==> config.mk <==
export PLATFORM = asap7
export DESIGN_NAME = uart_to_tilelink_framer_flat
export DESIGN_NICKNAME = d
export VERILOG_FILES = /design/src/rtl/tl_uart_pkg.sv /design/src/rtl/uart_to_tilelink_framer_if.sv /design/src/rtl/tl_packet_unpack.sv /design/src/rtl/uart_to_tilelink_framer.sv /design/src/flat_wrapper.sv
export SDC_FILE = /design/constraint.sdc
export NUM_CORES = 1
export LEC_CHECK = 0
export ABC_AREA = 1
export BUFFER_PORTS_ARGS = -buffer_cell BUFx2_ASAP7_75t_R
export CAP_MARGIN = 20
export CELL_PAD_IN_SITES_DETAIL_PLACEMENT = 1
export CELL_PAD_IN_SITES_GLOBAL_PLACEMENT = 1
export CORE_MARGIN = 1
export CORE_UTILIZATION = 30
export CORNER = BC
export CTS_BUF_LIST = BUFx2_ASAP7_75t_R BUFx4_ASAP7_75t_R BUFx8_ASAP7_75t_R
export CTS_CLUSTER_DIAMETER = 10
export DETAILED_ROUTE_END_ITERATION = 16
export PLACE_DENSITY = 0.71
export SKIP_LAST_GASP = 1
export SYNTH_ARGS = -nofsm -noshare
export SYNTH_HDL_FRONTEND = slang
export SYNTH_SLANG_ARGS = --single-unit
==> constraint.sdc <==
# times in ps, capacitances in fF
create_clock -name clk -period 430 [get_ports clk]
set_clock_uncertainty 20 [all_clocks]
set_input_delay 107.5 -clock clk [delete_from_list [all_inputs] [get_ports clk]]
set_output_delay 107.5 -clock clk [all_outputs]
set_load 1 [all_outputs]
==> src/rtl/tl_uart_pkg.sv <==
// Shared definitions for the UART <-> TileLink bridge pair.
// Packet layout (16 bytes, "<BBBBLQ"): byte offsets of each field, bit
// positions inside the opcode byte, and the framer state encoding.
package tl_uart_pkg;

   localparam int PACKET_BYTES = 16;
   localparam int PACKET_BITS  = 8 * PACKET_BYTES;

   localparam int OFF_CHAN  = 0;
   localparam int OFF_OPC   = 1;
   localparam int OFF_SIZE  = 2;
   localparam int OFF_UNION = 3;
   localparam int OFF_ADDR  = 4;   // bytes 4..7
   localparam int OFF_DATA  = 8;   // bytes 8..15

   localparam int OPC_LSB     = 0;
   localparam int OPC_MSB     = 2;
   localparam int PARAM_LSB   = 4;
   localparam int PARAM_MSB   = 6;
   localparam int CORRUPT_BIT = 7;

   typedef enum logic [1:0] {
      ST_COLLECT  = 2'd0,
      ST_PRESENT  = 2'd1,
      ST_DOWNTIME = 2'd2
   } framer_state_e;

   // Extract byte k of a packet buffer (byte 0 in the low bits).
   function automatic logic [7:0] pkt_byte(input logic [PACKET_BITS-1:0] pkt, input int k);
      return pkt[8*k +: 8];
   endfunction

endpackage

==> src/rtl/uart_to_tilelink_framer_if.sv <==
// Byte-stream input and TileLink frame output of the framer.
// master : framer side (accepts bytes, drives frames)
// slave  : environment side (UART client + GenericSerializer)
interface uart_to_tilelink_framer_if;
   import tl_uart_pkg::*;

   logic        rx_byte_valid;
   logic        rx_byte_ready;
   logic [7:0]  rx_byte;

   logic        tl_in_valid;
   logic        tl_in_ready;
   logic [2:0]  tl_in_bits_chanId;
   logic [2:0]  tl_in_bits_opcode;
   logic [2:0]  tl_in_bits_param;
   logic        tl_in_bits_corrupt;
   logic [7:0]  tl_in_bits_size;
   logic [8:0]  tl_in_bits_union;
   logic [7:0]  tl_in_bits_source;
   logic [63:0] tl_in_bits_address;
   logic [63:0] tl_in_bits_data;

   modport master (
      input  rx_byte_valid, rx_byte, tl_in_ready,
      output rx_byte_ready, tl_in_valid,
      output tl_in_bits_chanId, tl_in_bits_opcode, tl_in_bits_param,
      output tl_in_bits_corrupt, tl_in_bits_size, tl_in_bits_union,
      output tl_in_bits_source, tl_in_bits_address, tl_in_bits_data
   );

   modport slave (
      output rx_byte_valid, rx_byte, tl_in_ready,
      input  rx_byte_ready, tl_in_valid,
      input  tl_in_bits_chanId, tl_in_bits_opcode, tl_in_bits_param,
      input  tl_in_bits_corrupt, tl_in_bits_size, tl_in_bits_union,
      input  tl_in_bits_source, tl_in_bits_address, tl_in_bits_data
   );

endinterface

==> src/rtl/tl_packet_unpack.sv <==
// Combinational decode of a 16-byte command packet into TileLink frame fields.
// Ports: i_buf (packet, byte 0 in bits [7:0]) -> o_* frame fields.
module tl_packet_unpack
   import tl_uart_pkg::*;
#(
   parameter logic [7:0] SOURCE_ID = 8'd0
) (
   input  logic [PACKET_BITS-1:0] i_buf,
   output logic [2:0]             o_chan_id,
   output logic [2:0]             o_opcode,
   output logic [2:0]             o_param,
   output logic                   o_corrupt,
   output logic [7:0]             o_size,
   output logic [8:0]             o_union,
   output logic [7:0]             o_source,
   output logic [63:0]            o_address,
   output logic [63:0]            o_data
);

   logic [7:0] w_chan_byte;
   logic [7:0] w_opc_byte;
   logic [4:0] w_unused_chan_hi;

   assign w_chan_byte      = pkt_byte(i_buf, OFF_CHAN);
   assign w_opc_byte       = pkt_byte(i_buf, OFF_OPC);
   // Upper bits of the channel byte carry nothing.
   assign w_unused_chan_hi = w_chan_byte[7:3];

   assign o_chan_id = w_chan_byte[2:0];
   assign o_opcode  = w_opc_byte[OPC_MSB:OPC_LSB];
   assign o_param   = w_opc_byte[PARAM_MSB:PARAM_LSB];
   assign o_corrupt = w_opc_byte[CORRUPT_BIT];
   assign o_size    = pkt_byte(i_buf, OFF_SIZE);
   assign o_union   = {1'b0, pkt_byte(i_buf, OFF_UNION)};
   assign o_source  = SOURCE_ID;
   // Byte order in the buffer already matches little-endian field order.
   assign o_address = {32'h0, i_buf[8*OFF_ADDR +: 32]};
   assign o_data    = i_buf[8*OFF_DATA +: 64];

endmodule

==> src/rtl/uart_to_tilelink_framer.sv <==
// Assembles 16-byte host command packets from a UART byte stream and presents
// them as TileLink frames, paced by edges of the sampled serializer clock.
// Ports: clk, reset (sync, active high), tl_clk (sampled as data),
//        bus (master modport: byte stream in, frame out),
//        timeout_err (drop pulse), frame_count (frames delivered).
//
// state       | meaning
// ST_COLLECT  | accepting bytes into the packet buffer; inter-byte timer runs
// ST_PRESENT  | frame valid, waiting for serializer ready
// ST_DOWNTIME | valid low, waiting for a tl_clk rising edge before next packet
module uart_to_tilelink_framer
   import tl_uart_pkg::*;
#(
   parameter int         TIMEOUT_CYCLES = 1000000,
   parameter int         TIMEOUT_W      = 20,
   parameter logic [7:0] SOURCE_ID      = 8'd0
) (
   input  logic                       clk,
   input  logic                       reset,
   input  logic                       tl_clk,
   uart_to_tilelink_framer_if.master  bus,
   output logic                       timeout_err,
   output logic [15:0]                frame_count
);

   localparam logic [TIMEOUT_W-1:0] TMO_LAST = TIMEOUT_W'(TIMEOUT_CYCLES - 1);

   framer_state_e          r_state;
   framer_state_e          w_state_nxt;
   logic                   r_tl_clk_q;
   logic [3:0]             r_idx;
   logic [TIMEOUT_W-1:0]   r_tmo_cnt;
   logic [PACKET_BITS-1:0] r_buf;
   logic                   r_tmo_err;
   logic [15:0]            r_frame_cnt;

   logic w_tl_clk_pos;
   logic w_accept;
   logic w_last_byte;
   logic w_tmo_hit;
   logic w_handshake;

   assign w_tl_clk_pos = tl_clk & ~r_tl_clk_q;
   assign w_accept     = (r_state == ST_COLLECT) && bus.rx_byte_valid;
   assign w_last_byte  = w_accept && (r_idx == 4'(PACKET_BYTES - 1));
   // An accepted byte always beats an expiring timer.
   assign w_tmo_hit    = (r_state == ST_COLLECT) && (r_idx != 4'd0) && !w_accept
                         && (r_tmo_cnt == TMO_LAST);
   assign w_handshake  = (r_state == ST_PRESENT) && bus.tl_in_ready;

   always_ff @(posedge clk) begin
      if (reset) r_state <= ST_COLLECT;
      else       r_state <= w_state_nxt;
   end

   always_comb begin
      w_state_nxt = r_state;
      case (r_state)
         ST_COLLECT:  if (w_last_byte)  w_state_nxt = ST_PRESENT;
         ST_PRESENT:  if (w_handshake)  w_state_nxt = ST_DOWNTIME;
         ST_DOWNTIME: if (w_tl_clk_pos) w_state_nxt = ST_COLLECT;
         default:                       w_state_nxt = ST_COLLECT;
      endcase
   end

   always_comb begin
      bus.rx_byte_ready = (r_state == ST_COLLECT);
      bus.tl_in_valid   = (r_state == ST_PRESENT);
   end

   always_ff @(posedge clk) begin
      if (reset) begin
         r_tl_clk_q  <= 1'b0;
         r_idx       <= 4'd0;
         r_tmo_cnt   <= '0;
         r_buf       <= '0;
         r_tmo_err   <= 1'b0;
         r_frame_cnt <= 16'd0;
      end else begin
         r_tl_clk_q <= tl_clk;
         r_tmo_err  <= w_tmo_hit;

         if (w_accept) begin
            r_buf[{r_idx, 3'b000} +: 8] <= bus.rx_byte;
            r_idx                       <= w_last_byte ? 4'd0 : r_idx + 4'd1;
         end else if (w_tmo_hit) begin
            r_idx <= 4'd0;
         end

         if (w_accept || w_tmo_hit)
            r_tmo_cnt <= '0;
         else if ((r_state == ST_COLLECT) && (r_idx != 4'd0))
            r_tmo_cnt <= r_tmo_cnt + 1'b1;

         if (w_handshake)
            r_frame_cnt <= r_frame_cnt + 16'd1;
      end
   end

   assign timeout_err = r_tmo_err;
   assign frame_count = r_frame_cnt;

   tl_packet_unpack #(
      .SOURCE_ID (SOURCE_ID)
   ) u_unpack (
      .i_buf     (r_buf),
      .o_chan_id (bus.tl_in_bits_chanId),
      .o_opcode  (bus.tl_in_bits_opcode),
      .o_param   (bus.tl_in_bits_param),
      .o_corrupt (bus.tl_in_bits_corrupt),
      .o_size    (bus.tl_in_bits_size),
      .o_union   (bus.tl_in_bits_union),
      .o_source  (bus.tl_in_bits_source),
      .o_address (bus.tl_in_bits_address),
      .o_data    (bus.tl_in_bits_data)
   );

endmodule
==> src/flat_wrapper.sv <==
// flat-port wrapper written by rule: the top's interface ports become plain ports
module uart_to_tilelink_framer_flat import tl_uart_pkg::*;
#(
   parameter int         TIMEOUT_CYCLES = 1000000,
   parameter int         TIMEOUT_W      = 20,
   parameter logic [7:0] SOURCE_ID      = 8'd0
)
  (clk, reset, tl_clk, timeout_err, frame_count, bus_rx_byte_valid, bus_rx_byte, bus_tl_in_ready, bus_rx_byte_ready, bus_tl_in_valid, bus_tl_in_bits_chanId, bus_tl_in_bits_opcode, bus_tl_in_bits_param, bus_tl_in_bits_corrupt, bus_tl_in_bits_size, bus_tl_in_bits_union, bus_tl_in_bits_source, bus_tl_in_bits_address, bus_tl_in_bits_data);
  uart_to_tilelink_framer_if bus_i ();
  input  logic clk;
  input  logic reset;
  input  logic tl_clk;
  output logic timeout_err;
  output logic [15:0] frame_count;
  input wire logic [$bits(bus_i.rx_byte_valid)-1:0] bus_rx_byte_valid;
  input wire logic [$bits(bus_i.rx_byte)-1:0] bus_rx_byte;
  input wire logic [$bits(bus_i.tl_in_ready)-1:0] bus_tl_in_ready;
  output wire logic [$bits(bus_i.rx_byte_ready)-1:0] bus_rx_byte_ready;
  output wire logic [$bits(bus_i.tl_in_valid)-1:0] bus_tl_in_valid;
  output wire logic [$bits(bus_i.tl_in_bits_chanId)-1:0] bus_tl_in_bits_chanId;
  output wire logic [$bits(bus_i.tl_in_bits_opcode)-1:0] bus_tl_in_bits_opcode;
  output wire logic [$bits(bus_i.tl_in_bits_param)-1:0] bus_tl_in_bits_param;
  output wire logic [$bits(bus_i.tl_in_bits_corrupt)-1:0] bus_tl_in_bits_corrupt;
  output wire logic [$bits(bus_i.tl_in_bits_size)-1:0] bus_tl_in_bits_size;
  output wire logic [$bits(bus_i.tl_in_bits_union)-1:0] bus_tl_in_bits_union;
  output wire logic [$bits(bus_i.tl_in_bits_source)-1:0] bus_tl_in_bits_source;
  output wire logic [$bits(bus_i.tl_in_bits_address)-1:0] bus_tl_in_bits_address;
  output wire logic [$bits(bus_i.tl_in_bits_data)-1:0] bus_tl_in_bits_data;
  assign bus_i.rx_byte_valid = bus_rx_byte_valid;
  assign bus_i.rx_byte = bus_rx_byte;
  assign bus_i.tl_in_ready = bus_tl_in_ready;
  assign bus_rx_byte_ready = bus_i.rx_byte_ready;
  assign bus_tl_in_valid = bus_i.tl_in_valid;
  assign bus_tl_in_bits_chanId = bus_i.tl_in_bits_chanId;
  assign bus_tl_in_bits_opcode = bus_i.tl_in_bits_opcode;
  assign bus_tl_in_bits_param = bus_i.tl_in_bits_param;
  assign bus_tl_in_bits_corrupt = bus_i.tl_in_bits_corrupt;
  assign bus_tl_in_bits_size = bus_i.tl_in_bits_size;
  assign bus_tl_in_bits_union = bus_i.tl_in_bits_union;
  assign bus_tl_in_bits_source = bus_i.tl_in_bits_source;
  assign bus_tl_in_bits_address = bus_i.tl_in_bits_address;
  assign bus_tl_in_bits_data = bus_i.tl_in_bits_data;
  uart_to_tilelink_framer #(.TIMEOUT_CYCLES(TIMEOUT_CYCLES), .TIMEOUT_W(TIMEOUT_W), .SOURCE_ID(SOURCE_ID)) u_core (.clk(clk), .reset(reset), .tl_clk(tl_clk), .bus(bus_i), .timeout_err(timeout_err), .frame_count(frame_count));
endmodule
### Word-level counts from Yosys, hierarchy flattened

Cells that the tools add are included.

| cells by class | value |
|---|---|
| reductions and logical operators | 13 |
| bitwise gates (word level) | 2 |
| shift-type cells | 2 |
| multiplexer cells | 8 |
| $add $sub $neg | 4 |
| equality and inequality tests | 7 |

Operators with widths:

| cell | count |
|---|---|
| bitwise mux 128 bit | 1 |
| variable shift 8 x 9 -> 128 bit (first input constant) | 1 |
| variable part select 8 x 9 -> 128 bit | 1 |
| adder 20 x 1 -> 20 bit (second input constant) | 1 |
| equality test 20 bit (second input constant) | 1 |
| adder 16 x 1 -> 16 bit (second input constant) | 1 |
| 2-to-1 mux 4 bit | 3 |
| negation 7 -> 9 bit | 1 |
| logical AND 1 bit | 6 |
| 2-to-1 mux 2 bit | 3 |
| != test 2 x 1 -> 1 bit (second input constant) | 3 |
| one-hot mux 2 bit (3 select lines) | 1 |
| adder 4 x 1 -> 4 bit (second input constant) | 1 |
| equality test 4 bit (second input constant) | 1 |
| nonzero test 4 bit | 1 |
| AND reduction 3 bit | 1 |
| equality test 2 x 1 -> 1 bit (second input constant) | 1 |
| equality test 2 bit (second input constant) | 1 |
| logical NOT 2 bit | 1 |
| nonzero test 2 bit | 1 |
| OR reduction 2 bit | 1 |
| bitwise AND 1 bit | 1 |
| logical NOT 1 bit | 1 |
| logical OR 1 bit | 1 |
| inverter 1 bit | 1 |

| word-level totals | value |
|---|---|
| logic and storage cells | 43 |
| input port bits | 13 |
| bits in registers | 172 |
| output and inout port bits | 182 |

### Logic depth before layout (Yosys ltp)

Gate-level depths: netlist (run 1).

| depth | value |
|---|---|
| word-level depth | 7 |
| mapped depth | 9 |
| depth with buffers taken out | 9 |

### Cells and area by module

From an unflattened synthesis (run 1), not the netlist that was laid out.

| second synthesis, totals | value |
|---|---|
| cells, all modules | 1138 |
| area, all modules | 134.967 um^2 |

Modules (own cells, without submodules):

| module | area an instance (um^2) | seq. area each (um^2) | cells an instance | instances |
|---|---|---|---|---|
| uart_to_tilelink_framer | 123.041 | 50.155 | 974 | 1 |
| tl_packet_unpack | 11.926 | 0.000 | 164 | 1 |

### Least setup slack after synthesis (run 1)

Ideal clock, no wire load.

| timing path | value |
|---|---|
| path kind | input to register |
| start point | input port bus_rx_byte_valid |
| end point | register u_core.r_buf[72] |
| stages | 7 |
| path buffers | 1 |
| arrival time | 252.1 ps |
| library setup time | 15.1 ps |
| required time | 394.9 ps |
| setup slack | 142.8 ps |
| cell sequence | NAND2x1 -> NOR2x1 -> BUFx2 -> NAND2x1 -> INVx1 -> OA21x2 -> OA21x2 |

| between the ends | value |
|---|---|
| longest elaborated chain between the ends | 1 |

Ends and longest elaborated chain:

| what | line | source |
|---|---|---|
| start: declaration | flat_wrapper.sv:15 | `input wire logic [$bits(bus_i.rx_byte_valid)-1:0] bus_rx_byte_valid;` |
| logical AND 1 bit | uart_to_tilelink_framer.sv:44 | `assign w_accept = (r_state == ST_COLLECT) && bus.rx_byte_valid;` |
| end signal: indexed assignment | uart_to_tilelink_framer.sv:84 | `r_buf[{r_idx, 3'b000} +: 8] <= bus.rx_byte;` |
| end: declaration | uart_to_tilelink_framer.sv:33 | `logic [PACKET_BITS-1:0] r_buf;` |

Every way passes these cells.
A chain may end at the register's enable or synchronous reset.

### Final worst setup path (run 1)

| timing path | value |
|---|---|
| start point | register u_core.r_idx[0] |
| end point | register u_core.r_buf[24] |

| between the ends | value |
|---|---|
| longest elaborated chain between the ends | 3 |
| elaborated cells between the ends (all ways) | 4 |
| those cells by class | 1 x add/sub; 2 x shift; 1 x mux |

Ends and longest elaborated chain:

| what | line | source |
|---|---|---|
| start: declaration | uart_to_tilelink_framer.sv:31 | `logic [3:0] r_idx;` |
| start signal: assignment | uart_to_tilelink_framer.sv:85 | `r_idx <= w_last_byte ? 4'd0 : r_idx + 4'd1;` |
| negation 7 -> 9 bit * | uart_to_tilelink_framer.sv:84 |  |
| variable part select 8 x 9 -> 128 bit / variable shift 8 x 9 -> 128 bit (equally long branches) | uart_to_tilelink_framer.sv:84 |  |
| bitwise mux 128 bit * | uart_to_tilelink_framer.sv:84 |  |

Mark *: on every way between the ends. The rest lies on a longest branch, timed or not.

==> out/qor.log, run 1 <==
INFO  min_path       worst_hold_depth=1
INFO  power_and_ir_drop power.combinational.fraction=6.4%
INFO  layout         area_growth_syn_to_layout=14.16%
INFO  sta            setup_repair_after_global_routing_missed_its_margin=false
INFO  sta            slew_violations=0
INFO  logic_synthesis synth_seq_cells=166
INFO  logic_synthesis synth_top_cell_by_area=DFFHQNx1_ASAP7_75t_R
INFO  clock_network  tritoncts_clock_tree=built
INFO  setup_path     reg2reg_slack=99ps
INFO  floorplan      floorplan.die.height=21.44um
INFO  power_and_ir_drop p_int=0.8176mW
INFO  setup_path     slowest_delay=74ps
INFO  logic_synthesis seq_area_frac_synth=42.70%
INFO  sta            timing_hold_violations_final=0
INFO  logic_synthesis yosysWarnings=1
INFO  setup_path     timing.critical_path.to_type=register
INFO  floorplan      die_w=21.44um
INFO  clock_network  source_to_sink_clock_delay_at_the_later_pin_of_the_worst_skew_pair=62ps
INFO  logic_synthesis ys_dominant_reg_cell=DFFHQNx1_ASAP7_75t_R
INFO  routing        postRouteAntennaNets=0
INFO  logic_synthesis synth_largest_type_area_fraction=42.70%
INFO  status         outcome=complete, no violations
INFO  setup_path     cp_common_cell=NAND2x1_ASAP7_75t_R
INFO  clock_network  postCtsSetupBuffers=0
INFO  place          placement.io_buffers=153
INFO  power_and_ir_drop p_switching=0.2957mW
INFO  sta            fin_hold_ws=16.78ps
INFO  sta            slew-limit-headroom=50.63%
INFO  setup_path     path_delay_family=simple AND/OR/NAND/NOR gates
INFO  setup_path     critPathRequiredTime=458ps
INFO  logic_synthesis synthArstFlopShare=0%
INFO  logic_synthesis synth_cells=941
INFO  clock_network  cts-root-buf=BUFx4_ASAP7_75t_R
INFO  place          place_worst_setup_slack=86.98ps
INFO  logic_synthesis synth.avg_cell_area=0.1205um2
INFO  sta            tns=0ps
INFO  floorplan      ioPinCount=195
INFO  place          hpwlAfterDp=2.093mm
INFO  global_routing grt_overflow=0
INFO  logic_synthesis synth.distinct_cells=34
INFO  routing        route.detailed.wl_per_inst=2.247um
INFO  setup_path     crit_buf_inv=1
INFO  floorplan      core_area=371.6um2
INFO  setup_path     critPathLaunchType=register
INFO  setup_path     crit_path_kind=register to register
INFO  floorplan      initial_core_util=30.50%
INFO  sta            max_clk_rate=3024MHz
INFO  clock_network  post_cts_resize_count=0
INFO  clock_network  cts.reportedPaths.clkPinSlew=15ps
INFO  logic_synthesis synthesis.area=113.4um2
INFO  setup_path     worstReg2RegStart=u_core.r_idx[0]
INFO  power_and_ir_drop clkPwrFrac=40.5%
INFO  setup_path     cp_max_fo=16
INFO  sta            fin_crit_sh=76.91%
INFO  setup_path     worstPathArrival=359ps
INFO  logic_synthesis synth.top_cells.by_area=DFFHQNx1_ASAP7_75t_R (43%), OA21x2_ASAP7_75t_R (9.3%), INVx1_ASAP7_75t_R (7.6%)
INFO  setup_path     cpMaxStageDelayCell=DFFHQNx1_ASAP7_75t_R
INFO  power_and_ir_drop power.sequential.fraction=53.0%
INFO  min_path       hp-class=register to register
INFO  routing        drt_drc_violations_left=0
INFO  power_and_ir_drop max-vdd-ir-drop=2599uV
INFO  global_routing grt_max_degree=53
INFO  run            drv.max_cap_violation_count=0
INFO  global_routing track_usage=7.247%
INFO  global_routing via_count_of_the_first_global_routing_pass=7760
INFO  sta            worst-slew-pin-transition=158.0ps
INFO  min_path       hold_path.startpoint=u_core.frame_count[7]
INFO  power_and_ir_drop sw_frac_of_total=26.56%
INFO  sta            setup-violations-final=0
INFO  layout         nets=1095
INFO  floorplan      std_cell_rows=71
INFO  routing        avgViaCountPerCell=6.565
INFO  clock_network  cts_htree_levels=4
INFO  clock_network  cts_hold_buf=0
INFO  routing        vias=8114
INFO  routing        detail_route.wirelength=2.777mm
INFO  floorplan      floorplan.die_area=459.6um2
INFO  layout         antenna-diode-count=0
INFO  setup_path     startpoint=u_core.r_idx[0]
INFO  routing        detail_route.first_pass.iterations=4
INFO  clock_network  cts_buffers=17
INFO  power_and_ir_drop power_leakage=81.78nW
INFO  global_routing grt_pass1_wl=4.169mm
INFO  clock_network  cts_sinks=166
INFO  sta            post-route-worst-setup-slack=99.27ps
INFO  clock_network  number_of_buffers_on_the_longest_clock_path=2
INFO  layout         share_of_layout_cells_above_drive_strength_1=34.00%
INFO  power_and_ir_drop power.density_cell_area=8603mW/mm2
INFO  sta            fin_crit=330.7ps
INFO  setup_path     worst_r2r_path_depth=7
INFO  place          finalWeightedCongestion=0.5531
INFO  routing        detail_route.iter0.violations=183
INFO  setup_path     critical_path.cell_chain=AND3x4 > NAND2x1 > NAND2x1 > NOR2x1 > NAND2x1 > INVx1 > AOI21x1
INFO  setup_path     cp.depth=7
==> per-stage QoR <==
step	util [%]	total power, mW	std cells	instance area [um2]
5_1_grt	34.82	1.139	1236	129.4
3_5_place_dp	33.65	0.6826	1205	125.1
3_3_place_gp	33.65	0.6824	1205	125.1
4_1_cts	34.82	1.120	1236	129.4
6_report	34.82	1.113	1236	129.4
2_1_floorplan	-	0.6768	981	115.1
==> kinds of logic (layout without fill, tap and decap cells) <==
group	count (synthesis)	count (layout)	synth area share [%]
AND/OR/NAND/NOR	226	226	19.25
XOR/XNOR	7	7	0.9904
flip-flops	166	166	42.70
buffers and inverters	278	391	12.98
AO/OA/AOI/OAI	263	263	24.04
other	1	41	0.03859
==> cell usage after synthesis (7+ instances only) <==
cell and count:
AOI21x1_ASAP7_75t_R 54, AND2x2_ASAP7_75t_R 38, AND3x1_ASAP7_75t_R 33, OA211x2_ASAP7_75t_R 23
AO21x1_ASAP7_75t_R 72, NOR3x1_ASAP7_75t_R 11, NAND3x1_ASAP7_75t_R 8, INVx1_ASAP7_75t_R 197
OR5x1_ASAP7_75t_R 7, BUFx2_ASAP7_75t_R 71, OA21x2_ASAP7_75t_R 103, OAI21x1_ASAP7_75t_R 7
NAND2x1_ASAP7_75t_R 60, DFFHQNx1_ASAP7_75t_R 166, NOR2x1_ASAP7_75t_R 55
==> power groups by stage <==
stage          clock network [mW]  registers, mW  logic [mW]
4_1_cts                     0.457          0.591      0.0717
2_1_floorplan                   0          0.609      0.0674
3_5_place_dp                    0          0.611      0.0715
6_report                    0.451          0.590      0.0715
3_3_place_gp                    0          0.611      0.0714
5_1_grt                     0.474          0.590      0.0756
==> worst reg2reg max path: stages (launching register included) <==
cell and delay, ps:
DFFHQNx1_ASAP7_75t_R 74, AND3x4_ASAP7_75t_R 36, NAND2x1_ASAP7_75t_R 25, NAND2x1_ASAP7_75t_R 32, NOR2x1_ASAP7_75t_R 30, NAND2x1_ASAP7_75t_R 46
INVx1_ASAP7_75t_R 41, AOI21x1_ASAP7_75t_R 15
==> worst paths after layout <==
path                                end
setup / recovery       u_core.r_buf[24]
hold reg to reg   u_core.frame_count[7]
setup reg to reg       u_core.r_buf[24]
hold / removal    u_core.frame_count[7]
==> cells in the final DEF (no fill, tap or decap), types with 5 or more instances in the layout <==
master / synthesis / layout
AOI21x1_ASAP7_75t_R: 54 / 54
INVx2_ASAP7_75t_R: 6 / 6
NAND2x1_ASAP7_75t_R: 60 / 60
AND2x2_ASAP7_75t_R: 38 / 38
NOR2x1_ASAP7_75t_R: 55 / 55
AND4x1_ASAP7_75t_R: 5 / 5
DFFHQNx1_ASAP7_75t_R: 166 / 166
OAI21x1_ASAP7_75t_R: 7 / 7
INVx1_ASAP7_75t_R: 197 / 197
OA211x2_ASAP7_75t_R: 23 / 23
INVx6_ASAP7_75t_R: 0 / 5
OR5x1_ASAP7_75t_R: 7 / 7
OA21x2_ASAP7_75t_R: 103 / 103
BUFx8_ASAP7_75t_R: 0 / 17
TIELOx1_ASAP7_75t_R: 1 / 41
NAND3x1_ASAP7_75t_R: 8 / 8
BUFx2_ASAP7_75t_R: 71 / 154
XOR2x2_ASAP7_75t_R: 6 / 6
AO21x1_ASAP7_75t_R: 72 / 72
NOR3x1_ASAP7_75t_R: 11 / 11
AND3x1_ASAP7_75t_R: 33 / 33
==> registers in the layout, indices dropped and copies added (netlist names) <==
name and cells:
u_core.r_tl_clk_q 1, u_core.r_state 2, u_core.timeout_err 1, u_core.r_tmo_cnt 20
u_core.r_buf 122, u_core.r_idx 4, u_core.frame_count 16
==> layout make-up <==
type	instances	area [um2]
Tie cell	41	1.793
Tap cell	142	4.141
Clock buffer	19	3.149
Sequential cell	166	48.41
Timing Repair Buffer	156	11.47
Multi-Input combinational cell	496	50.20
Inverter	204	9.040
Fill cell	2259	242.2
Clock inverter	12	1.210
==> per-layer routing <==
layer	up-vias	GRT usage [%]	routed length, um
M4	127	2.721	239
M3	411	13.92	1282
M6	0	0	0
M7	-	0	0
M5	0	2.374	117
M2	4401	16.46	1138
M1	3175	-	-
Note: power is estimated with default switching activity, not from simulation.
==> run 2: changes to the inputs <==
--- a/config.mk
+++ b/config.mk
@@ -5,7 +5,7 @@
 export SDC_FILE = /design/constraint.sdc
 export NUM_CORES = 1
 export LEC_CHECK = 0
-export ABC_AREA = 1
+export ABC_AREA = 0
 export BUFFER_PORTS_ARGS = -buffer_cell BUFx2_ASAP7_75t_R
 export CAP_MARGIN = 20
 export CELL_PAD_IN_SITES_DETAIL_PLACEMENT = 1
@@ -16,7 +16,7 @@
 export CTS_BUF_LIST = BUFx2_ASAP7_75t_R BUFx4_ASAP7_75t_R BUFx8_ASAP7_75t_R
 export CTS_CLUSTER_DIAMETER = 10
 export DETAILED_ROUTE_END_ITERATION = 16
-export PLACE_DENSITY = 0.71
+export PLACE_DENSITY = 0.73
 export SKIP_LAST_GASP = 1
 export SYNTH_ARGS = -nofsm -noshare
 export SYNTH_HDL_FRONTEND = slang
==> constraint.sdc (replaced) <==
# times in ps, capacitances in fF
create_clock -name clk -period 300 [get_ports clk]
set_clock_uncertainty 20 [all_clocks]
set_input_delay 75 -clock clk [delete_from_list [all_inputs] [get_ports clk]]
set_output_delay 75 -clock clk [all_outputs]
set_load 1 [all_outputs]
==> run 2 against run 1 <==
  * Hold slack got worse by 12 ps
  * Clock-buffer cell count increased by 1
  * Combinational power increased by 38%
  * Routed wire length decreased by 4.2%
  * Worst setup slack got worse by 66 ps
  * Global-route usage about the same
  * Synthesized cell count decreased by 6.3%
==> out/qor.log, run 2 <==
INFO  status         outcome=complete, no violations [unchanged]
INFO  sta            tns=0ps [unchanged]
INFO  place          hpwlAfterDp=1.891mm [was 2.093 mm]
INFO  logic_synthesis synth_seq_cells=166 [unchanged]
INFO  clock_network  cts-root-buf=BUFx4_ASAP7_75t_R [unchanged]
INFO  floorplan      floorplan.die_area=442.0um2 [was 459.6 um2]
INFO  clock_network  cts_buffers=17 [unchanged]
INFO  clock_network  cts.reportedPaths.clkPinSlew=17ps [was 15 ps]
INFO  floorplan      core_area=358.2um2 [was 371.6 um2]
INFO  logic_synthesis seq_area_frac_synth=44.59% [was 42.70%]
INFO  global_routing grt_overflow=0 [unchanged]
INFO  logic_synthesis ys_dominant_reg_cell=DFFHQNx1_ASAP7_75t_R [unchanged]
INFO  routing        detail_route.iter0.violations=174 [was 183]
INFO  sta            setup_repair_after_global_routing_missed_its_margin=false [unchanged]
INFO  sta            max_clk_rate=3750MHz
INFO  clock_network  cts_htree_levels=4 [unchanged]
INFO  logic_synthesis synth_top_cells_by_count=DFFHQNx1_ASAP7_75t_R (166), INVx1_ASAP7_75t_R (156), BUFx2_ASAP7_75t_R (96), OA211x2_ASAP7_75t_R (94), NAND2x1_ASAP7_75t_R (70) [was INVx1_ASAP7_75t_R (197), DFFHQNx1_ASAP7_75t_R (166), OA21x2_ASAP7_75t_R (103), AO21x1_ASAP7_75t_R (72), BUFx2_ASAP7_75t_R (71)]
INFO  routing        postRouteAntennaNets=0 [unchanged]
INFO  sta            fin_crit=266.7ps
INFO  setup_path     timing.critical_path.to_type=output pin [was register]
INFO  layout         utilization=34.86% [was 34.82%]
INFO  routing        route.detailed.wl_per_inst=2.278um [was 2.247 um]
INFO  logic_synthesis synth.distinct_cells=31 [was 34]
INFO  sta            fin_crit_sh=88.89%
INFO  floorplan      initial_core_util=30.31% [was 30.50%]
INFO  layout         final_cell_mix=DFFHQNx1_ASAP7_75t_R (166), INVx1_ASAP7_75t_R (155), BUFx2_ASAP7_75t_R (154), OA211x2_ASAP7_75t_R (94), NAND2x1_ASAP7_75t_R (70) [was INVx1_ASAP7_75t_R (197), DFFHQNx1_ASAP7_75t_R (166), BUFx2_ASAP7_75t_R (154), OA21x2_ASAP7_75t_R (103), AO21x1_ASAP7_75t_R (72)]
INFO  logic_synthesis synthArstFlopShare=0% [unchanged]
INFO  place          finalWeightedCongestion=0.5526 [was 0.5531]
INFO  clock_network  cts_sinks=166 [unchanged]
INFO  layout         nets=1027 [was 1095]
INFO  layout         share_of_layout_cells_above_drive_strength_1=37.88% [was 34.00%]
INFO  layout         antenna-diode-count=0 [unchanged]
INFO  routing        vias=7894 [was 8114]
INFO  global_routing track_usage=7.246% [was 7.247%]
INFO  logic_synthesis synth_largest_type_area_fraction=44.59% [was 42.70%]
INFO  sta            setup-violations-final=0 [unchanged]
INFO  layout         multi_input_area=45.88um2 [was 50.20 um2]
INFO  logic_synthesis synth.top_cells.by_area=DFFHQNx1_ASAP7_75t_R (45%), OA211x2_ASAP7_75t_R (10%), BUFx2_ASAP7_75t_R (6.4%) [was DFFHQNx1_ASAP7_75t_R (43%), OA21x2_ASAP7_75t_R (9.3%), INVx1_ASAP7_75t_R (7.6%)]
INFO  routing        detail_route.wirelength=2.659mm [was 2.777 mm]
INFO  global_routing grt_max_degree=68 [was 53]
INFO  routing        avgViaCountPerCell=6.764 [was 6.565]
INFO  run            drv.max_cap_violation_count=0 [unchanged]
INFO  sta            fin_hold_ws=4.891ps [was 16.78 ps]
INFO  routing        detail_route.first_pass.iterations=4 [unchanged]
INFO  setup_path     worstPathArrival=172ps [was 359 ps]
INFO  setup_path     critPathLaunchType=register [unchanged]
INFO  power_and_ir_drop sw_frac_of_total=25.96% [was 26.56%]
INFO  clock_network  number_of_buffers_on_the_longest_clock_path=2 [unchanged]
INFO  floorplan      floorplan.die.height=21.02um [was 21.44 um]
INFO  place          placement.io_buffers=153 [unchanged]
INFO  clock_network  cts_hold_buf=0 [unchanged]
INFO  power_and_ir_drop power.combinational.fraction=6.2% [was 6.4%]
INFO  setup_path     crit_path_kind=register to output pin [was register to register]
INFO  sta            worst-slew-pin-transition=109.4ps [was 158.0 ps]
INFO  logic_synthesis yosysMostFrequentCell=DFFHQNx1_ASAP7_75t_R [was INVx1_ASAP7_75t_R]
INFO  clock_network  postCtsSetupBuffers=0 [unchanged]
INFO  global_routing via_count_of_the_first_global_routing_pass=7493 [was 7760]
INFO  floorplan      ioPinCount=195 [unchanged]
INFO  logic_synthesis synth_top_cell_by_area=DFFHQNx1_ASAP7_75t_R [unchanged]
INFO  power_and_ir_drop power.density_cell_area=12830mW/mm2 [was 8603 mW/mm2]
INFO  logic_synthesis synthesis.area=108.6um2 [was 113.4 um2]
INFO  clock_network  tritoncts_clock_tree=built [unchanged]
INFO  logic_synthesis yosysWarnings=1 [unchanged]
INFO  layout         regMostFlops=u_core.r_buf [unchanged]
INFO  power_and_ir_drop power_leakage=83.07nW [was 81.78 nW]
INFO  power_and_ir_drop power.sequential.fraction=52.8% [was 53.0%]
INFO  global_routing grt_pass1_wl=4.001mm [was 4.169 mm]
INFO  routing        drt_drc_violations_left=0 [unchanged]
INFO  logic_synthesis synth_cells=882 [was 941]
INFO  layout         final_cell_area=124.9um2 [was 129.4 um2]
INFO  sta            timing_hold_violations_final=0 [unchanged]
INFO  power_and_ir_drop p_int=1.186mW [was 0.8176 mW]
INFO  clock_network  post_cts_resize_count=0 [unchanged]
INFO  power_and_ir_drop max-vdd-ir-drop=3729uV [was 2599 uV]
INFO  layout         seqCellArea=48.41um2 [unchanged]
INFO  layout         area_growth_syn_to_layout=15.01% [was 14.16%]
INFO  min_path       hp-class=input pin to register [was register to register]
INFO  sta            slew_violations=0 [unchanged]
INFO  sta            slew-limit-headroom=65.80% [was 50.63%]
INFO  place          placedInstanceArea=120.0um2 [was 125.1 um2]
INFO  power_and_ir_drop total_power=1.602mW [was 1.113 mW]
INFO  clock_network  source_to_sink_clock_delay_at_the_later_pin_of_the_worst_skew_pair=63ps [was 62 ps]
INFO  floorplan      die_w=21.02um [was 21.44 um]
INFO  logic_synthesis synth.avg_cell_area=0.1231um2 [was 0.1205 um2]
INFO  layout         final.fill_count=2143 [was 2259]
INFO  power_and_ir_drop clkPwrFrac=41.1% [was 40.5%]
INFO  setup_path     critPathRequiredTime=205ps [was 458 ps]
INFO  floorplan      std_cell_rows=70 [was 71]
INFO  layout         number_of_flip_flops_in_the_largest_register=122 [unchanged]
INFO  power_and_ir_drop p_switching=0.4160mW [was 0.2957 mW]
INFO  setup_path     cp_max_fo=7 [was 16]
INFO  layout         layout_commonest_cell=DFFHQNx1_ASAP7_75t_R [was INVx1_ASAP7_75t_R]
[run 2: cell count changes after synthesis, moves of 9 or more]
cell,before,now
INVx1_ASAP7_75t_R,197,156
NOR3x1_ASAP7_75t_R,11,0
AND3x1_ASAP7_75t_R,33,47
OR3x1_ASAP7_75t_R,1,25
NAND2x1_ASAP7_75t_R,60,70
AOI21x1_ASAP7_75t_R,54,1
BUFx2_ASAP7_75t_R,71,96
OA211x2_ASAP7_75t_R,23,94
OA21x2_ASAP7_75t_R,103,17
OR2x2_ASAP7_75t_R,1,10
NOR2x1_ASAP7_75t_R,55,25
[run 2: cell families after synthesis]
family                    after synthesis  synth area share [%]
AOI/OAI and AO/OA                     193                 18.88
xor gates and xnor gates               15                 2.229
buffers and inverters                 256                 13.11
DFF                                   166                 44.59
other                                   1               0.04029
and+or+nand+nor                       251                 21.15
[run 2: power groups by stage]
stage | registers [mW] | clock network (mW) | logic [mW]
after CTS | 0.846 | 0.668 | 0.0988
after floorplan | 0.875 | 0 | 0.0887
after detailed placement | 0.875 | 0 | 0.0985
after global placement | 0.875 | 0 | 0.0983
final | 0.846 | 0.658 | 0.0987
after global routing | 0.845 | 0.693 | 0.104
[run 2: metal layers]
metal | part of all wire [%] | up-vias | track usage [%] | routed length, um
M7 | 0 | - | 0 | 0
M3 | 46 | 439 | 13.93 | 1221
M5 | 4.1 | 2 | 2.302 | 109
M1 | - | 3061 | - | -
M6 | 0 | 2 | 0 | 0
M4 | 8.7 | 123 | 2.513 | 231
M2 | 41 | 4267 | 16.75 | 1096
[run 2: worst paths after layout]
check	depth (start not counted)	startpoint	end	slack [ps]
worst min-delay path	2	tl_clk	u_core.r_tl_clk_q	5
worst max register to register	6	u_core.r_idx[0]	u_core.r_buf[40]	35
worst min register to register	2	u_core.r_tmo_cnt[4]	u_core.r_tmo_cnt[4]	26
worst max-delay path	3	u_core.r_state[0]	bus_rx_byte_ready	33
[run 2: cell type report]
cell class	instances	share of cell area [%]
Tie cell	41	1.436
Multi-Input combinational cell	459	36.75
Clock buffer	20	2.662
Clock inverter	12	1.261
Sequential cell	166	38.77
Tap cell	140	3.270
Inverter	156	5.476
Timing Repair Buffer	173	10.38
[run 2: worst max-delay path: stages, from the launching register on]
cell and delay, ps:
DFFHQNx1_ASAP7_75t_R 50, NAND2x1_ASAP7_75t_R 32, INVx1_ASAP7_75t_R 10, BUFx2_ASAP7_75t_R 15
[run 2: stage by stage]
stage | worst slack [ps] | cells
global route | 23.29 | 1167
floorplan | 47.75 | 922
finish | 33.34 | 1167
global placement | 28.36 | 1135
detailed placement | 27.62 | 1135
CTS | 29.75 | 1167
==> run 3: changes to the inputs <==
--- a/config.mk
+++ b/config.mk
@@ -16,7 +16,8 @@
 export CTS_BUF_LIST = BUFx2_ASAP7_75t_R BUFx4_ASAP7_75t_R BUFx8_ASAP7_75t_R
 export CTS_CLUSTER_DIAMETER = 10
 export DETAILED_ROUTE_END_ITERATION = 16
-export PLACE_DENSITY = 0.73
+export PLACE_DENSITY_LB_ADDON = 0.1
+export SKIP_CTS_REPAIR_TIMING = 1
 export SKIP_LAST_GASP = 1
 export SYNTH_ARGS = -nofsm -noshare
 export SYNTH_HDL_FRONTEND = slang
==> run 3 against run 2 <==
  * Maximum frequency grew 1.4%
  * Routed wire length increased by 2.7%
  * Register-to-register slack improved by 14 ps
  * Global-route usage is 0.16 points higher
  * Critical path depth increased by 1
  * Core utilization fell by 0.085 points
  * Die area stayed put
  * Largest power group unchanged
  * Combinational power hardly changed
  * Clock-buffer cell count down 1
  * Clock power down 5.8%
==> out/qor.log, run 3 (synthesized netlist as in run 2, its figures left out) <==
INFO  layout         number_of_flip_flops_in_the_largest_register=122 [unchanged]
INFO  power_and_ir_drop clkPwrFrac=39.6% [was 41.1%]
INFO  global_routing grt_pass1_wl=4.003mm [was 4.001 mm]
INFO  clock_network  tritoncts_clock_tree=built [unchanged]
INFO  sta            fin_crit_sh=87.63% [was 88.89%]
INFO  clock_network  cts.reportedPaths.clkPinSlew=14ps [was 17 ps]
INFO  routing        vias=7772 [was 7894]
INFO  floorplan      floorplan.die.height=21.02um [unchanged]
INFO  sta            setup_repair_after_global_routing_missed_its_margin=false [unchanged]
INFO  routing        postRouteAntennaNets=0 [unchanged]
INFO  clock_network  cts-root-buf=BUFx4_ASAP7_75t_R [unchanged]
INFO  floorplan      floorplan.die_area=442.0um2 [unchanged]
INFO  clock_network  source_to_sink_clock_delay_at_the_later_pin_of_the_worst_skew_pair=60ps [was 63 ps]
INFO  power_and_ir_drop sw_frac_of_total=25.55% [was 25.96%]
INFO  routing        detail_route.wirelength=2.730mm [was 2.659 mm]
INFO  floorplan      core_area=358.2um2 [unchanged]
INFO  global_routing via_count_of_the_first_global_routing_pass=7346 [was 7493]
INFO  routing        detail_route.iter0.violations=190 [was 174]
INFO  power_and_ir_drop power_leakage=83.18nW [was 83.07 nW]
INFO  routing        avgViaCountPerCell=6.643 [was 6.764]
INFO  sta            post-route-worst-setup-slack=37.11ps [was 33.34 ps]
INFO  setup_path     path_delay_family=flip-flops [unchanged]
INFO  clock_network  cts_buffers=17 [unchanged]
INFO  min_path       hp-class=input pin to register [unchanged]
INFO  routing        m2_length=1.182mm [was 1.096 mm]
INFO  routing        detail_route.first_pass.iterations=3 [was 4]
INFO  clock_network  number_of_buffers_on_the_longest_clock_path=2 [unchanged]
INFO  global_routing grt_max_degree=49 [was 68]
INFO  setup_path     cp_max_fo=6 [was 7]
INFO  place          placement.io_buffers=153 [unchanged]
INFO  layout         share_of_layout_cells_above_drive_strength_1=38.06% [was 37.88%]
INFO  power_and_ir_drop power.combinational.fraction=6.5% [was 6.2%]
INFO  floorplan      die_w=21.02um [unchanged]
INFO  place          placedInstanceArea=120.4um2 [was 120.0 um2]
INFO  power_and_ir_drop p_int=1.167mW [was 1.186 mW]
INFO  sta            worst-slew-pin-transition=106.1ps [was 109.4 ps]
INFO  layout         antenna-diode-count=0 [unchanged]
INFO  setup_path     critPathRequiredTime=205ps [about the same]
INFO  sta            timing_hold_violations_final=0 [unchanged]
INFO  sta            fin_hold_ws=9.441ps [was 4.891 ps]
INFO  power_and_ir_drop power.sequential.fraction=53.9% [was 52.8%]
INFO  layout         final_cell_area=124.6um2 [was 124.9 um2]
INFO  sta            slew-limit-headroom=66.84% [was 65.80%]
INFO  setup_path     critPathLaunchType=register [unchanged]
INFO  sta            slew_violations=0 [unchanged]
INFO  power_and_ir_drop max-vdd-ir-drop=3685uV [was 3729 uV]
INFO  routing        route.detailed.wl_per_inst=2.333um [was 2.278 um]
INFO  layout         final_cell_mix=DFFHQNx1_ASAP7_75t_R (166), INVx1_ASAP7_75t_R (155), BUFx2_ASAP7_75t_R (154), OA211x2_ASAP7_75t_R (94), NAND2x1_ASAP7_75t_R (70) [unchanged]
INFO  place          place_worst_setup_slack=32.18ps [was 27.62 ps]
INFO  routing        wl_m4=193um [was 231 um]
INFO  floorplan      ioPinCount=195 [unchanged]
INFO  setup_path     cpMaxStageDelayCell=DFFHQNx1_ASAP7_75t_R [unchanged]
INFO  sta            setup-violations-final=0 [unchanged]
INFO  setup_path     timing.critical_path.to_type=output pin [unchanged]
INFO  routing        drt_drc_violations_left=0 [unchanged]
INFO  setup_path     critical_path.cell_chain=NAND2x1 > BUFx3 > INVx1 > BUFx2 [was NAND2x1 > INVx1 > BUFx2]
INFO  sta            max_clk_rate=3804MHz [was 3750 MHz]
INFO  run            drv.max_cap_violation_count=0 [unchanged]
INFO  clock_network  cts_htree_levels=4 [unchanged]
INFO  floorplan      initial_core_util=30.31% [unchanged]
INFO  layout         nets=1031 [was 1027]
INFO  routing        m3WireLength=1.234mm [was 1.221 mm]
INFO  power_and_ir_drop total_power=1.568mW [was 1.602 mW]
INFO  sta            fin_crit=262.9ps [was 266.7 ps]
INFO  sta            tns=0ps [unchanged]
INFO  power_and_ir_drop power.density_cell_area=12590mW/mm2 [was 12830 mW/mm2]
INFO  global_routing grt_overflow=0 [unchanged]
INFO  layout         layout_commonest_cell=DFFHQNx1_ASAP7_75t_R [unchanged]
INFO  clock_network  cts_sinks=166 [unchanged]
INFO  status         outcome=complete, no violations [unchanged]
INFO  place          hpwlAfterDp=1.930mm [was 1.891 mm]
INFO  place          finalWeightedCongestion=0.5370 [was 0.5526]
INFO  setup_path     slowest_delay=51ps [was 50 ps]
INFO  floorplan      std_cell_rows=70 [unchanged]
INFO  setup_path     crit_buf_inv=3 [was 2]
INFO  setup_path     crit_path_kind=register to output pin [unchanged]
INFO  layout         regMostFlops=u_core.r_buf [unchanged]
INFO  setup_path     worstPathArrival=168ps [was 172 ps]
INFO  layout         area_growth_syn_to_layout=14.73% [was 15.01%]
INFO  power_and_ir_drop p_switching=0.4007mW [was 0.4160 mW]
INFO  global_routing track_usage=7.403% [was 7.246%]
[run 3: through the flow]
stage,instances,utilization (%)
finish,1170,34.77
global route,1170,34.77
CTS,1170,34.77
detailed placement,1139,33.62
global placement,1139,33.62
floorplan,922,-
[run 3: final cells by class]
| cell class | instances | area, um2 |
|---|---|---|
| Fill cell | 2200 | 233.7 |
| Sequential cell | 166 | 48.41 |
| Multi-Input combinational cell | 459 | 45.88 |
| Timing Repair Buffer | 177 | 13.43 |
| Inverter | 156 | 6.838 |
| Tap cell | 140 | 4.082 |
| Clock buffer | 19 | 3.149 |
| Tie cell | 41 | 1.793 |
| Clock inverter | 12 | 0.9769 |
[run 3: worst reg2reg max path, delay by kind of cell (launching register included)]
kind	cells	stage delay, ps
XOR/XNOR	1	25
flip-flops	1	50
AND/OR/NAND/NOR	4	148
[run 3: path summary, 6_finish.rpt]
check | from | end | slack, ps | cells past startpoint
worst max-delay path | u_core.r_state[0] | bus_rx_byte_ready | 37 | 4
worst min-delay path | tl_clk | u_core.r_tl_clk_q | 9 | 2
worst max register to register | u_core.r_tmo_cnt[7] | u_core.r_tmo_cnt[13] | 49 | 5
worst min register to register | u_core.r_tmo_cnt[4] | u_core.r_tmo_cnt[4] | 26 | 2
[run 3: power groups by stage]
stage	Clock, mW	Sequential, mW	Combinational, mW
after global placement	0	0.875	0.103
after global routing	0.656	0.845	0.108
after detailed placement	0	0.875	0.103
after CTS	0.631	0.846	0.103
final	0.620	0.846	0.102
after floorplan	0	0.875	0.0887
[run 3: routing by layer]
metal	GRT usage, %	share of wire (%)
M3	13.96	45
M2	17.44	43
M6	0	0
M5	2.441	4.4
M7	0	0
M4	2.469	7.1
